**config.mk**
```make
export PLATFORM = ihp-sg13g2
export DESIGN_NAME = program_loader_flat
export DESIGN_NICKNAME = d
export VERILOG_FILES = /design/src/rtl/program_loader_if.sv /design/src/rtl/program_loader.sv /design/src/flat_wrapper.sv
export SDC_FILE = /design/constraint.sdc
export NUM_CORES = 1
export LEC_CHECK = 0
export BUFFER_PORTS_ARGS = -buffer_cell sg13g2_buf_4
export CAP_MARGIN = 20
export CELL_PAD_IN_SITES_DETAIL_PLACEMENT = 1
export CELL_PAD_IN_SITES_GLOBAL_PLACEMENT = 1
export CORE_ASPECT_RATIO = 1.75
export CORE_MARGIN = 20
export CORE_UTILIZATION = 35
export CTS_CLUSTER_SIZE = 7
export DETAILED_ROUTE_END_ITERATION = 8
export PLACE_DENSITY_LB_ADDON = 0.05
export SLEW_MARGIN = 40
export SYNTH_ARGS = -nofsm -noshare
export SYNTH_HDL_FRONTEND = slang
export SYNTH_SLANG_ARGS = --single-unit
```
**constraint.sdc**
```tcl
create_clock -name clk -period 4.53 [get_ports clk]
set_input_delay 0.6795 -clock clk [delete_from_list [all_inputs] [get_ports clk]]
set_output_delay 0.6795 -clock clk [all_outputs]
set_load 0.01 [all_outputs]
```
**src/rtl/program_loader_if.sv**
```systemverilog
// program_loader_if: byte stream handshake plus instruction-memory write port.
// slave is the loader side; master is the host/memory side.
interface program_loader_if #(
    parameter int DATA_WIDTH = 32,
    parameter int ADDR_WIDTH = 32,
    parameter int BYTE_WIDTH = 8
);
    logic [BYTE_WIDTH-1:0] byte_in;
    logic                  byte_valid;
    logic                  byte_ready;
    logic [ADDR_WIDTH-1:0] wr_addr;
    logic [DATA_WIDTH-1:0] wr_data;
    logic                  wr_en;

    modport master (
        output byte_in, byte_valid,
        input  byte_ready, wr_addr, wr_data, wr_en
    );

    modport slave (
        input  byte_in, byte_valid,
        output byte_ready, wr_addr, wr_data, wr_en
    );
endinterface

```
**src/rtl/program_loader.sv**
```systemverilog
// program_loader: assembles a little-endian byte stream into instruction
// words, writes them from word 0 and holds the core until the image is in.
module program_loader #(
    parameter int DATA_WIDTH = 32,
    parameter int ADDR_WIDTH = 32,
    parameter int BYTE_WIDTH = 8,
    parameter int MEM_DEPTH  = 256
) (
    input  logic            clk,
    input  logic            rst,
    input  logic            start,
    program_loader_if.slave bus,
    output logic            cpu_hold,
    output logic            done,
    output logic            error,
    output logic [15:0]     words_loaded
);
    localparam logic [2:0] IDLE   = 3'd0;
    localparam logic [2:0] LEN_LO = 3'd1;
    localparam logic [2:0] LEN_HI = 3'd2;
    localparam logic [2:0] BYTE   = 3'd3;
    localparam logic [2:0] WRITE  = 3'd4;
    localparam logic [2:0] DONE   = 3'd5;
    localparam logic [2:0] ERR    = 3'd6;

    localparam logic [16:0] DEPTH = 17'(MEM_DEPTH);

    logic [2:0]            state;
    logic [15:0]           len;
    logic [1:0]            byte_idx;
    logic [DATA_WIDTH-1:0] word;
    logic [DATA_WIDTH-1:0] word_next;
    logic [ADDR_WIDTH-1:0] addr_q;
    logic [DATA_WIDTH-1:0] data_q;
    logic [15:0]           n_full;
    logic [15:0]           wl_inc;
    logic                  xfer;

    assign bus.byte_ready = (state == LEN_LO) || (state == LEN_HI)
                         || (state == BYTE);
    assign bus.wr_en      = (state == WRITE);
    assign bus.wr_addr    = addr_q;
    assign bus.wr_data    = data_q;

    assign done     = (state == DONE);
    assign error    = (state == ERR);
    assign cpu_hold = (state != DONE);

    assign xfer   = bus.byte_valid && bus.byte_ready;
    assign n_full = {bus.byte_in[7:0], len[7:0]};
    assign wl_inc = words_loaded + 16'd1;

    always_comb begin
        word_next = word;
        word_next[byte_idx*BYTE_WIDTH +: BYTE_WIDTH] = bus.byte_in;
    end

    always_ff @(posedge clk) begin
        if (rst) begin
            state        <= IDLE;
            len          <= '0;
            byte_idx     <= '0;
            word         <= '0;
            words_loaded <= '0;
            addr_q       <= '0;
            data_q       <= '0;
        end else begin
            case (state)
                IDLE, DONE, ERR: begin
                    if (start) begin
                        state        <= LEN_LO;
                        words_loaded <= '0;
                    end
                end
                LEN_LO: begin
                    if (xfer) begin
                        len[7:0] <= bus.byte_in[7:0];
                        state    <= LEN_HI;
                    end
                end
                LEN_HI: begin
                    if (xfer) begin
                        len[15:8] <= bus.byte_in[7:0];
                        byte_idx  <= '0;
                        if (n_full == 16'd0)
                            state <= DONE;
                        else if ({1'b0, n_full} > DEPTH)
                            state <= ERR;
                        else
                            state <= BYTE;
                    end
                end
                BYTE: begin
                    if (xfer) begin
                        word     <= word_next;
                        byte_idx <= byte_idx + 2'd1;
                        // Latch the full word and its address for the write cycle
                        if (byte_idx == 2'd3) begin
                            data_q <= word_next;
                            addr_q <= ADDR_WIDTH'({words_loaded, 2'b00});
                            state  <= WRITE;
                        end
                    end
                end
                WRITE: begin
                    words_loaded <= wl_inc;
                    state        <= (wl_inc == len) ? DONE : BYTE;
                end
                default: state <= IDLE;
            endcase
        end
    end
endmodule
```
**src/flat_wrapper.sv**
```systemverilog
// flat-port wrapper written by rule: the top's interface ports become plain ports
module program_loader_flat 
#(
    parameter int DATA_WIDTH = 32,
    parameter int ADDR_WIDTH = 32,
    parameter int BYTE_WIDTH = 8,
    parameter int MEM_DEPTH  = 256
)
  (clk, rst, start, cpu_hold, done, error, words_loaded, bus_byte_in, bus_byte_valid, bus_byte_ready, bus_wr_addr, bus_wr_data, bus_wr_en);
  program_loader_if #(.DATA_WIDTH(DATA_WIDTH), .ADDR_WIDTH(ADDR_WIDTH), .BYTE_WIDTH(BYTE_WIDTH)) bus_i ();
  input  logic clk;
  input  logic rst;
  input  logic start;
  output logic cpu_hold;
  output logic done;
  output logic error;
  output logic [15:0] words_loaded;
  input wire logic [$bits(bus_i.byte_in)-1:0] bus_byte_in;
  input wire logic [$bits(bus_i.byte_valid)-1:0] bus_byte_valid;
  output wire logic [$bits(bus_i.byte_ready)-1:0] bus_byte_ready;
  output wire logic [$bits(bus_i.wr_addr)-1:0] bus_wr_addr;
  output wire logic [$bits(bus_i.wr_data)-1:0] bus_wr_data;
  output wire logic [$bits(bus_i.wr_en)-1:0] bus_wr_en;
  assign bus_i.byte_in = bus_byte_in;
  assign bus_i.byte_valid = bus_byte_valid;
  assign bus_byte_ready = bus_i.byte_ready;
  assign bus_wr_addr = bus_i.wr_addr;
  assign bus_wr_data = bus_i.wr_data;
  assign bus_wr_en = bus_i.wr_en;
  program_loader #(.DATA_WIDTH(DATA_WIDTH), .ADDR_WIDTH(ADDR_WIDTH), .BYTE_WIDTH(BYTE_WIDTH), .MEM_DEPTH(MEM_DEPTH)) u_core (.clk(clk), .rst(rst), .start(start), .bus(bus_i), .cpu_hold(cpu_hold), .done(done), .error(error), .words_loaded(words_loaded));
endmodule
```
# After elaboration in Yosys (flattened, before gate mapping)

Cells that the tools add are included.

$mul: 0
Shift operators: 2
Magnitude comparators: 1
Reductions and logical operators: 15
Equality and inequality tests: 14
Mux-type cells: 15
Divide/modulo/power cells: 0
Bitwise operators: 0
Add/subtract/negate cells: 3

Operator list:

| operator                  | count |
|---|---|
| $neg A5 Y34               | 1 |
| $shift A8 B34 Y32 const A | 1 |
| $shiftx A8 B34 Y32        | 1 |
| $bwmux W32                | 1 |
| $pmux W16 S2              | 1 |
| $mux W3                   | 8 |
| $add A16 B1 Y16 const B   | 1 |
| $eq A16 B16 Y1            | 1 |
| $gt A16 B9 Y1 const B     | 1 |
| $logic_not A16 Y1         | 1 |
| $mux W16                  | 1 |
| $pmux W3 S5               | 1 |
| $eq A3 B3 Y1 const B      | 3 |
| $reduce_and A2 Y1         | 4 |
| $eq A3 B2 Y1 const B      | 2 |
| $ne A2 B1 Y1 const B      | 3 |
| $reduce_and A3 Y1         | 2 |
| $reduce_and A5 Y1         | 1 |
| $mux W2                   | 2 |
| $ne A2 B2 Y1 const B      | 2 |
| $pmux W2 S2               | 1 |
| $reduce_bool A2 Y1        | 2 |
| $eq A3 B1 Y1 const B      | 1 |
| $logic_not A3 Y1          | 1 |
| 6 further kinds           | 7 |

Input bits: 12
Output and inout bits: 85
RAM bits: 0
Logic and storage cells: 58
Memories: 0
ROM bits: 0
Latch bits: 0
Flip-flop bits (word level): 117

# Depth between registers and ports, before layout

Gate-level depths: netlist of the first run.

Depth after elaboration: 6
Gate-level depth with buffers: 10
Depth with buffers taken out: 7

# Worst setup path after synthesis of the first run

OpenSTA, ideal clock, no wires.

Path kind: input port to flip-flop
From: input bus_byte_valid
To: register u_core.addr_q[16] (netlist: u_core.bus.wr_addr[16])
Arrival: 1611 ps
Setup slack: 2792 ps
Setup time: 126 ps
Cell stages on the path: 9
Buffers on the path: 4
Required time: 4404 ps
Cells stage by stage: nor2b_1 buf_1 nand3_1 buf_1 nor2_1 buf_1 buf_1 nand2_1 a21oi_1

Longest elaborated chain between the ends: 2

Ends and longest elaborated chain:

| item                        | RTL line              | text |
|---|---|---|
| from (decl)                 | flat_wrapper.sv:19    | `input wire logic [$bits(bus_i.byte_valid)-1:0] bus_byte_valid;` |
| $logic_and A1 B1 Y1         | program_loader.sv:49  | `assign xfer = bus.byte_valid && bus.byte_ready;` |
| $reduce_and A3 Y1 (no line) | -                     |  |
| to (signal assigned)        | program_loader.sv:100 | `addr_q <= ADDR_WIDTH'({words_loaded, 2'b00});` |
| to (decl)                   | program_loader.sv:33  | `logic [ADDR_WIDTH-1:0] addr_q;` |

No other way between the ends.
A chain may end at the register's enable or synchronous reset.

# Worst setup path after layout of the first run

From: register u_core.words_loaded[2]
To: register u_core.state[1]

Longest elaborated chain between the ends: 4

Ends and longest elaborated chain:

| item                   | RTL line              | text |
|---|---|---|
| from (decl)            | program_loader.sv:16  | `output logic [15:0] words_loaded` |
| from (signal assigned) | program_loader.sv:106 | `words_loaded <= wl_inc;` |
| $add A16 B1 Y16        | program_loader.sv:51  | `assign wl_inc = words_loaded + 16'd1;` |
| $eq A16 B16 Y1         | program_loader.sv:107 | `state <= (wl_inc == len) ? DONE : BYTE;` |
| $mux W3                | program_loader.sv:107 |  |
| $pmux W3 S5            | program_loader.sv:68  | `case (state)` |
| to (signal assigned)   | program_loader.sv:107 |  |
| to (decl)              | program_loader.sv:28  | `logic [2:0] state;` |

No other way between the ends.

==> results.md, run 1 <==
- Die W: about 170 um
- Worst Clk Skew: approximately 4.7 ps
- Cell Area, Synth: 0.0104 mm2
- Congestion Overflow GR: 0
- CP max-delay cell: nor4_2
- Reg2reg end: u_core.state[1]
- Post-route setup TNS: 0 ps
- Area of the core: ~0.029 mm2
- Fin crit period: ~2100 ps
- Skew-Pair Late Insertion Delay: 300 ps
- Largest cells by area after synthesis: dfrbpq_1 51%, nand2_1 14%, a21oi_1 10%
- Total track usage: around 7.4%
- Register area share after synthesis: 51.2%
- Final Net Count: a little under 900
- First-pass GRT wire length: around 38 mm
- DP Cell Count: 862
- Synthesized area per cell: ~15 um2
- CP dominant cell by count: nor4_2
- RSZ-0062 raised after global routing: no
- WS Path Type: reg -> reg
- Setup bufs post-CTS: 0
- Yosys cell types: 31
- Req. time, crit path: around 4700 ps
- # setup viols final: 0
- Yosys reg bits: roughly 110
- Peak supply drop: between 3 and 4 mV
- Via density: 5.51
- Pleak: around 1000 nW
- End of the critical path: u_core.state[1]
- Flop2flop setup slack: roughly 2400 ps
- Clock root buffer: buf_8
- Worst R2R Start: u_core.words_loaded[2]
- Syn Inst Count: 693
- Antenna Nets Post-Route: 0
- Post-synth top area cell: dfrbpq_1
- Per-cell routed wire length: 27.7 um
- Final WL: approximately 24 mm
- Power after layout: around 2.4 mW
- Placer Congestion: between 0.5 and 0.6
- Max-fanout violation count: 1
- Vias in the first global route: between 5000 and 6000
- Synth Warn #: 1
- Metal4 WL: 747 um
- Vias: a little under 5000
- Worst path cell trace: nand3_1, nor4_2, xnor2_1, a221oi_1, nor4_2, nand4_1, a21o_1
- Largest net degree at the start of global routing: 17
- Tightest Pin Transition: around 430 ps
- H-tree level count: 4
- Post-route worst setup slack: between 2000 and 2500 ps
- Commonest cells post-synth: 198 x nand2_1, 120 x a21oi_1, 109 x dfrbpq_1
- Area grow syn2layout: 23.3%
- Hold Buf Count CTS: 0
- CTS tree: done
- Hold Fails Final Rpt: 0
- R2R depth: 7
- Length of routed Metal3 wiring: 9.30 mm
- TritonRoute pass-1 iters: 4
- Peak Freq: around 0.47 GHz
- Cts repair resizes: 0
- Clk slew on worst S/H paths: about 30 ps
- Failing checks: max-fanout violations
- Final std cells w/o fill: between 800 and 900
- Crit start category: register
- I/O pin count: between 90 and 100
- Max Cap Viol: 0
- Die area: around 0.046 mm2
- Metal2 wire length: between 10 and 15 mm
- Row count: between 50 and 60
- Setup crit end kind: register
- Data arrival time of the worst path: 2320 ps
- Cell Area, Placed: between 0.01 and 0.015 mm2
- ANT cells: 0
- Clock sink total: 109
- Top cell type's share of synthesized area: between 50 and 60%
- Final HPWL DP: approximately 19 mm
- Initial DRC count: about 250
- IO buf count: 80
- Final worst path period share: 47.2%
- Share of cells above drive strength 1: 11.2%
- TritonCTS buffer count: 17
- Die Ht: ~270 um
- Fin area: between 0.01 and 0.015 mm2
- Most frequent cell after synthesis: nand2_1
- Pins Over Slew Limit: 0
- Worst Path Max Fanout: 7
- Reg area: 0.00534 mm2
- Largest stage delay, worst path: 440 ps
- Starting Density: around 36%
- Status: complete, but fails checks
- Pwr Density: ~190 mW/mm2
- Pre-CTS setup slack: between 2000 and 2500 ps
- Clock buffer depth: 2
- Multi-input logic area: ~0.0043 mm2
- Fillers: 2050
- Initial antenna violation count: 0
- Slew headroom: 82.7%
- # Taps: 0
- Remaining DRCs: 0
- Top FF cell, synth: dfrbpq_1
- Critical Path Source: u_core.words_loaded[2]
- HP Class: reg -> reg
==> power breakdown <==
| part | switching, mW | internal, mW | total [mW] |
|---|---|---|---|
| registers | 0.0193 | 1.34 | 1.36 |
| clock network | 0.288 | 0.531 | 0.820 |
| logic | 0.141 | 0.0794 | 0.221 |
| total | 0.449 | 1.95 | 2.40 |
==> cell type report <==
class / instances / share of cell area [%]
Inverter: 12 / 0.508
Clock buffer: 17 / 5.82
Tie cell: 125 / 7.05
Multi-Input combinational cell: 485 / 33.1
Sequential cell: 109 / 41.5
Clock inverter: 3 / 0.127
Timing Repair Buffer: 131 / 11.9
==> kinds of logic after synthesis <==
kind of cell,after synthesis,share of synthesized area (%)
AOI/OAI and AO/OA,156,13.9
xor gates and xnor gates,14,1.95
buffers and inverters,97,7.86
DFF,109,51.2
muxes,4,0.696
other,2,0.139
and+or+nand+nor,311,24.2
==> critical path, delay by kind of cell (launching register included) <==
kind	cells	cell delay, ps
AOI/OAI and AO/OA	2	340
and+or+nand+nor	4	1220
xor gates and xnor gates	1	180
DFF	1	270
==> worst min-delay path by stage <==
stage                    startpoint                      to  slack (ps)  cells past startpoint
floorplan            u_core.word[3]   u_core.bus.wr_data[3]         270                      2
CTS                 u_core.word[13]  u_core.bus.wr_data[13]         300                      2
detailed placement  u_core.word[10]  u_core.bus.wr_data[10]         290                      2
global placement    u_core.word[11]  u_core.bus.wr_data[11]         280                      2
global route        u_core.word[12]  u_core.bus.wr_data[12]         310                      2
finish               u_core.word[8]   u_core.bus.wr_data[8]         300                      2
==> registers in the layout (all words and copies together), names as in the netlist <==
register / flops
u_core.word: 24
u_core.bus.wr_data: 32
u_core.words_loaded: 16
u_core.byte_idx: 2
u_core.bus.wr_addr: 16
u_core.len: 16
u_core.state: 3
==> per-layer routing <==
layer / track usage, % / vias to the layer above / part of all wire, %
Metal1: - / 2607 / -
Metal2: 20.8 / 2182 / 59
Metal3: 9.93 / 70 / 38
Metal4: 0.0586 / 2 / 3.1
Metal5: 0 / - / 0.061
==> cells in the final DEF (no fill, tap or decap), types with 5 or more instances in the layout <==
cell type,count
nor4_1,5
nand2_1,198
buf_1,51
nand3b_1,9
nand3_1,13
nor3_1,12
dfrbpq_1,109
inv_1,15
nor2b_1,8
and2_1,5
tielo,16
o21ai_1,25
nand2b_1,9
nor2_1,29
a21oi_1,120
nand4_1,8
xnor2_1,9
buf_16,16
xor2_1,5
tiehi,109
buf_4,80
==> per-stage QoR <==
| stage | hold WS [ps] | utilization, % |
|---|---|---|
| after global routing | 313 | 44.4 |
| after CTS | 297 | 44.4 |
| after global placement | 280 | 41.7 |
| final | 298 | 44.4 |
| after floorplan | 273 | - |
| after detailed placement | 289 | 41.7 |
No activity file was read; power rests on OpenSTA's default activity.
==> inputs of run 2 (changes only) <==
- clock period: 4.53 -> 1.8 ns (I/O delays scaled with it)
==> results.md, run 2 (synthesis gave the netlist of run 1 again) <==
- Final Util: 44.9% (was 44.4%)
- Setup bufs post-CTS: 0 (unchanged)
- Slew headroom: 84.8% (was 82.7%)
- Largest stage delay, worst path: 270 ps (was 440 ps)
- # Taps: 0 (unchanged)
- Worst Hold Depth: 3 (was 2)
- Hold Startpoint: bus_byte_in[0] (was u_core.word[8])
- Area grow syn2layout: 24.9% (was 23.3%)
- Final WL: 24.6 mm (was 24.4 mm)
- H-tree level count: 4 (unchanged)
- Clock buffer depth: 2 (unchanged)
- Tightest Pin Transition: 382 ps (was 435 ps)
- WS Path Type: reg -> reg (unchanged)
- CP max-delay cell: dfrbpq_1 (was nor4_2)
- Reg2reg end: u_core.state[1] (unchanged)
- Fin crit period: 1630 ps (was 2140 ps)
- Cts repair resizes: 0 (unchanged)
- Most frequent cells in the layout: 198 x nand2_1, 120 x a21oi_1, 109 x dfrbpq_1, 109 x tiehi, 82 x buf_4 (was 198 x nand2_1, 120 x a21oi_1, 109 x dfrbpq_1, 109 x tiehi, 80 x buf_4)
- CP dominant cell by count: nand4_1 (was nor4_2)
- Worst Path Max Fanout: 8 (was 7)
- Antenna Nets Post-Route: 0 (unchanged)
- HP Class: in -> reg (was reg -> reg)
- Worst Hold End: u_core.len[8] (was u_core.bus.wr_data[8])
- Data arrival time of the worst path: 1820 ps (was 2320 ps)
- Peak Freq: 0.613 GHz (was 0.468 GHz)
- Largest register FFs: 32 (unchanged)
- Skew-Pair Late Insertion Delay: 300 ps (about the same)
- Vias in the first global route: 5230 (was 5125)
- Largest net degree at the start of global routing: 17 (unchanged)
- Status: complete, but fails checks (unchanged)
- Initial antenna violation count: 0 (unchanged)
- Per-cell routed wire length: 27.3 um (was 27.7 um)
- I/O pin count: 97 (unchanged)
- Failing checks: max-fanout violations (unchanged)
- Area of the core: 0.0290 mm2 (unchanged)
- Congestion Overflow GR: 0 (unchanged)
- Total track usage: 7.45% (was 7.40%)
- Remaining DRCs: 0 (unchanged)
- Worst path cell trace: and3_1, and4_1, nand4_1, xnor2_1, a221oi_1, nand4_1, buf_2, a21o_1 (was nand3_1, nor4_2, xnor2_1, a221oi_1, nor4_2, nand4_1, a21o_1)
- Clk slew on worst S/H paths: 30 ps (about the same)
- Placer Congestion: 0.529 (was 0.533)
- R2R depth: 8 (was 7)
- Pwr Density: 466 mW/mm2 (was 187 mW/mm2)
- Worst Clk Skew: 4.21 ps (was 4.74 ps)
- TritonRoute pass-1 iters: 4 (unchanged)
- Setup crit end kind: register (unchanged)
- Worst R2R Start: u_core.words_loaded[4] (was u_core.words_loaded[2])
- Vias: 4998 (was 4861)
- Max Cap Viol: 0 (unchanged)
- Pins Over Slew Limit: 0 (unchanged)
- Initial DRC count: 220 (was 249)
- Peak supply drop: 18.0 mV (was 3.30 mV)
- Die area: 0.0458 mm2 (unchanged)
- Clock sink total: 109 (unchanged)
- Most common cell after layout, fill and taps aside: nand2_1 (unchanged)
- Req. time, crit path: 1980 ps (was 4720 ps)
- Hold Buf Count CTS: 0 (unchanged)
- Die W: 171 um (unchanged)
- # setup viols final: 0 (unchanged)
- IO buf count: 80 (unchanged)
- Clock root buffer: buf_8 (unchanged)
- Starting Density: 36.0% (unchanged)
- Post-route setup TNS: 0 ps (unchanged)
- Final HPWL DP: 19.7 mm (was 19.5 mm)
- Row count: 59 (unchanged)
- TritonCTS buffer count: 17 (unchanged)
- Pleak: 982 nW (was 989 nW)
- Power after layout: 6.08 mW (was 2.40 mW)
- ANT cells: 0 (unchanged)
- Final worst path period share: 90.7% (was 47.2%)
- Share of cells above drive strength 1: 11.8% (was 11.2%)
- Max-fanout violation count: 1 (unchanged)
- RSZ-0062 raised after global routing: no (unchanged)
- Hold Fails Final Rpt: 0 (unchanged)
- Final Net Count: 910 (was 893)
- First-pass GRT wire length: 37.9 mm (was 37.8 mm)
- Crit start category: register (unchanged)
- Flop2flop setup slack: 170 ps (was 2390 ps)
- Die Ht: 268 um (unchanged)
- CTS tree: done (unchanged)
- Via density: 5.56 (was 5.51)
## run 2: per-layer routing
layer   GRT usage (%)  vias to the layer above  part of all wire [%]  wire length (um)
Metal5              0                        -                     0                 0
Metal4          0.225                        0                   2.4               597
Metal3           9.90                       87                    38              9410
Metal2           20.9                     2268                    59             14600
Metal1              -                     2643                     -                 -
## run 2: power breakdown
part | internal [mW] | switching [mW] | total [mW]
combinational | 0.219 | 0.379 | 0.598
clock | 1.34 | 0.715 | 2.05
sequential | 3.38 | 0.0508 | 3.43
## run 2: metrics by stage
stage	setup WS (ps)	hold WS [ps]	cells	instance area, um2
4_1_cts	140	164	897	13000
6_report	168	176	899	13000
5_1_grt	16.0	172	899	13000
3_3_place_gp	215	284	877	12200
3_5_place_dp	155	284	877	12200
2_1_floorplan	304	273	816	11300
## run 2: cell type report
type                       count  area (um2)
fill                        2066       16000
sequential                   109        5340
multi-input combinational    485        4260
timing repair buffer         148        1690
tie                          125         907
clock buffer                  17         749
inverter                      12        65.3
clock inverter                 3        16.3
## run 2: how the worst max path moves through the flow
stage | startpoint | end | slack (ps) | cells after the start
3_3_place_gp | u_core.words_loaded[4] | u_core.state[1] | 210 | 7
4_1_cts | u_core.words_loaded[4] | u_core.state[1] | 140 | 7
6_report | u_core.words_loaded[4] | u_core.state[1] | 170 | 8
2_1_floorplan | u_core.words_loaded[11] | u_core.state[1] | 300 | 8
5_1_grt | u_core.words_loaded[9] | u_core.state[1] | 20 | 9
3_5_place_dp | u_core.words_loaded[4] | u_core.state[1] | 150 | 7
## run 2: worst max-delay path: cells and delay by family, from the launching register on
family,cells,cell delay [ps]
XOR/XNOR,1,140
flip-flops,1,270
buffers and inverters,1,120
AO/OA/AOI/OAI,2,200
AND/OR/NAND/NOR,4,780
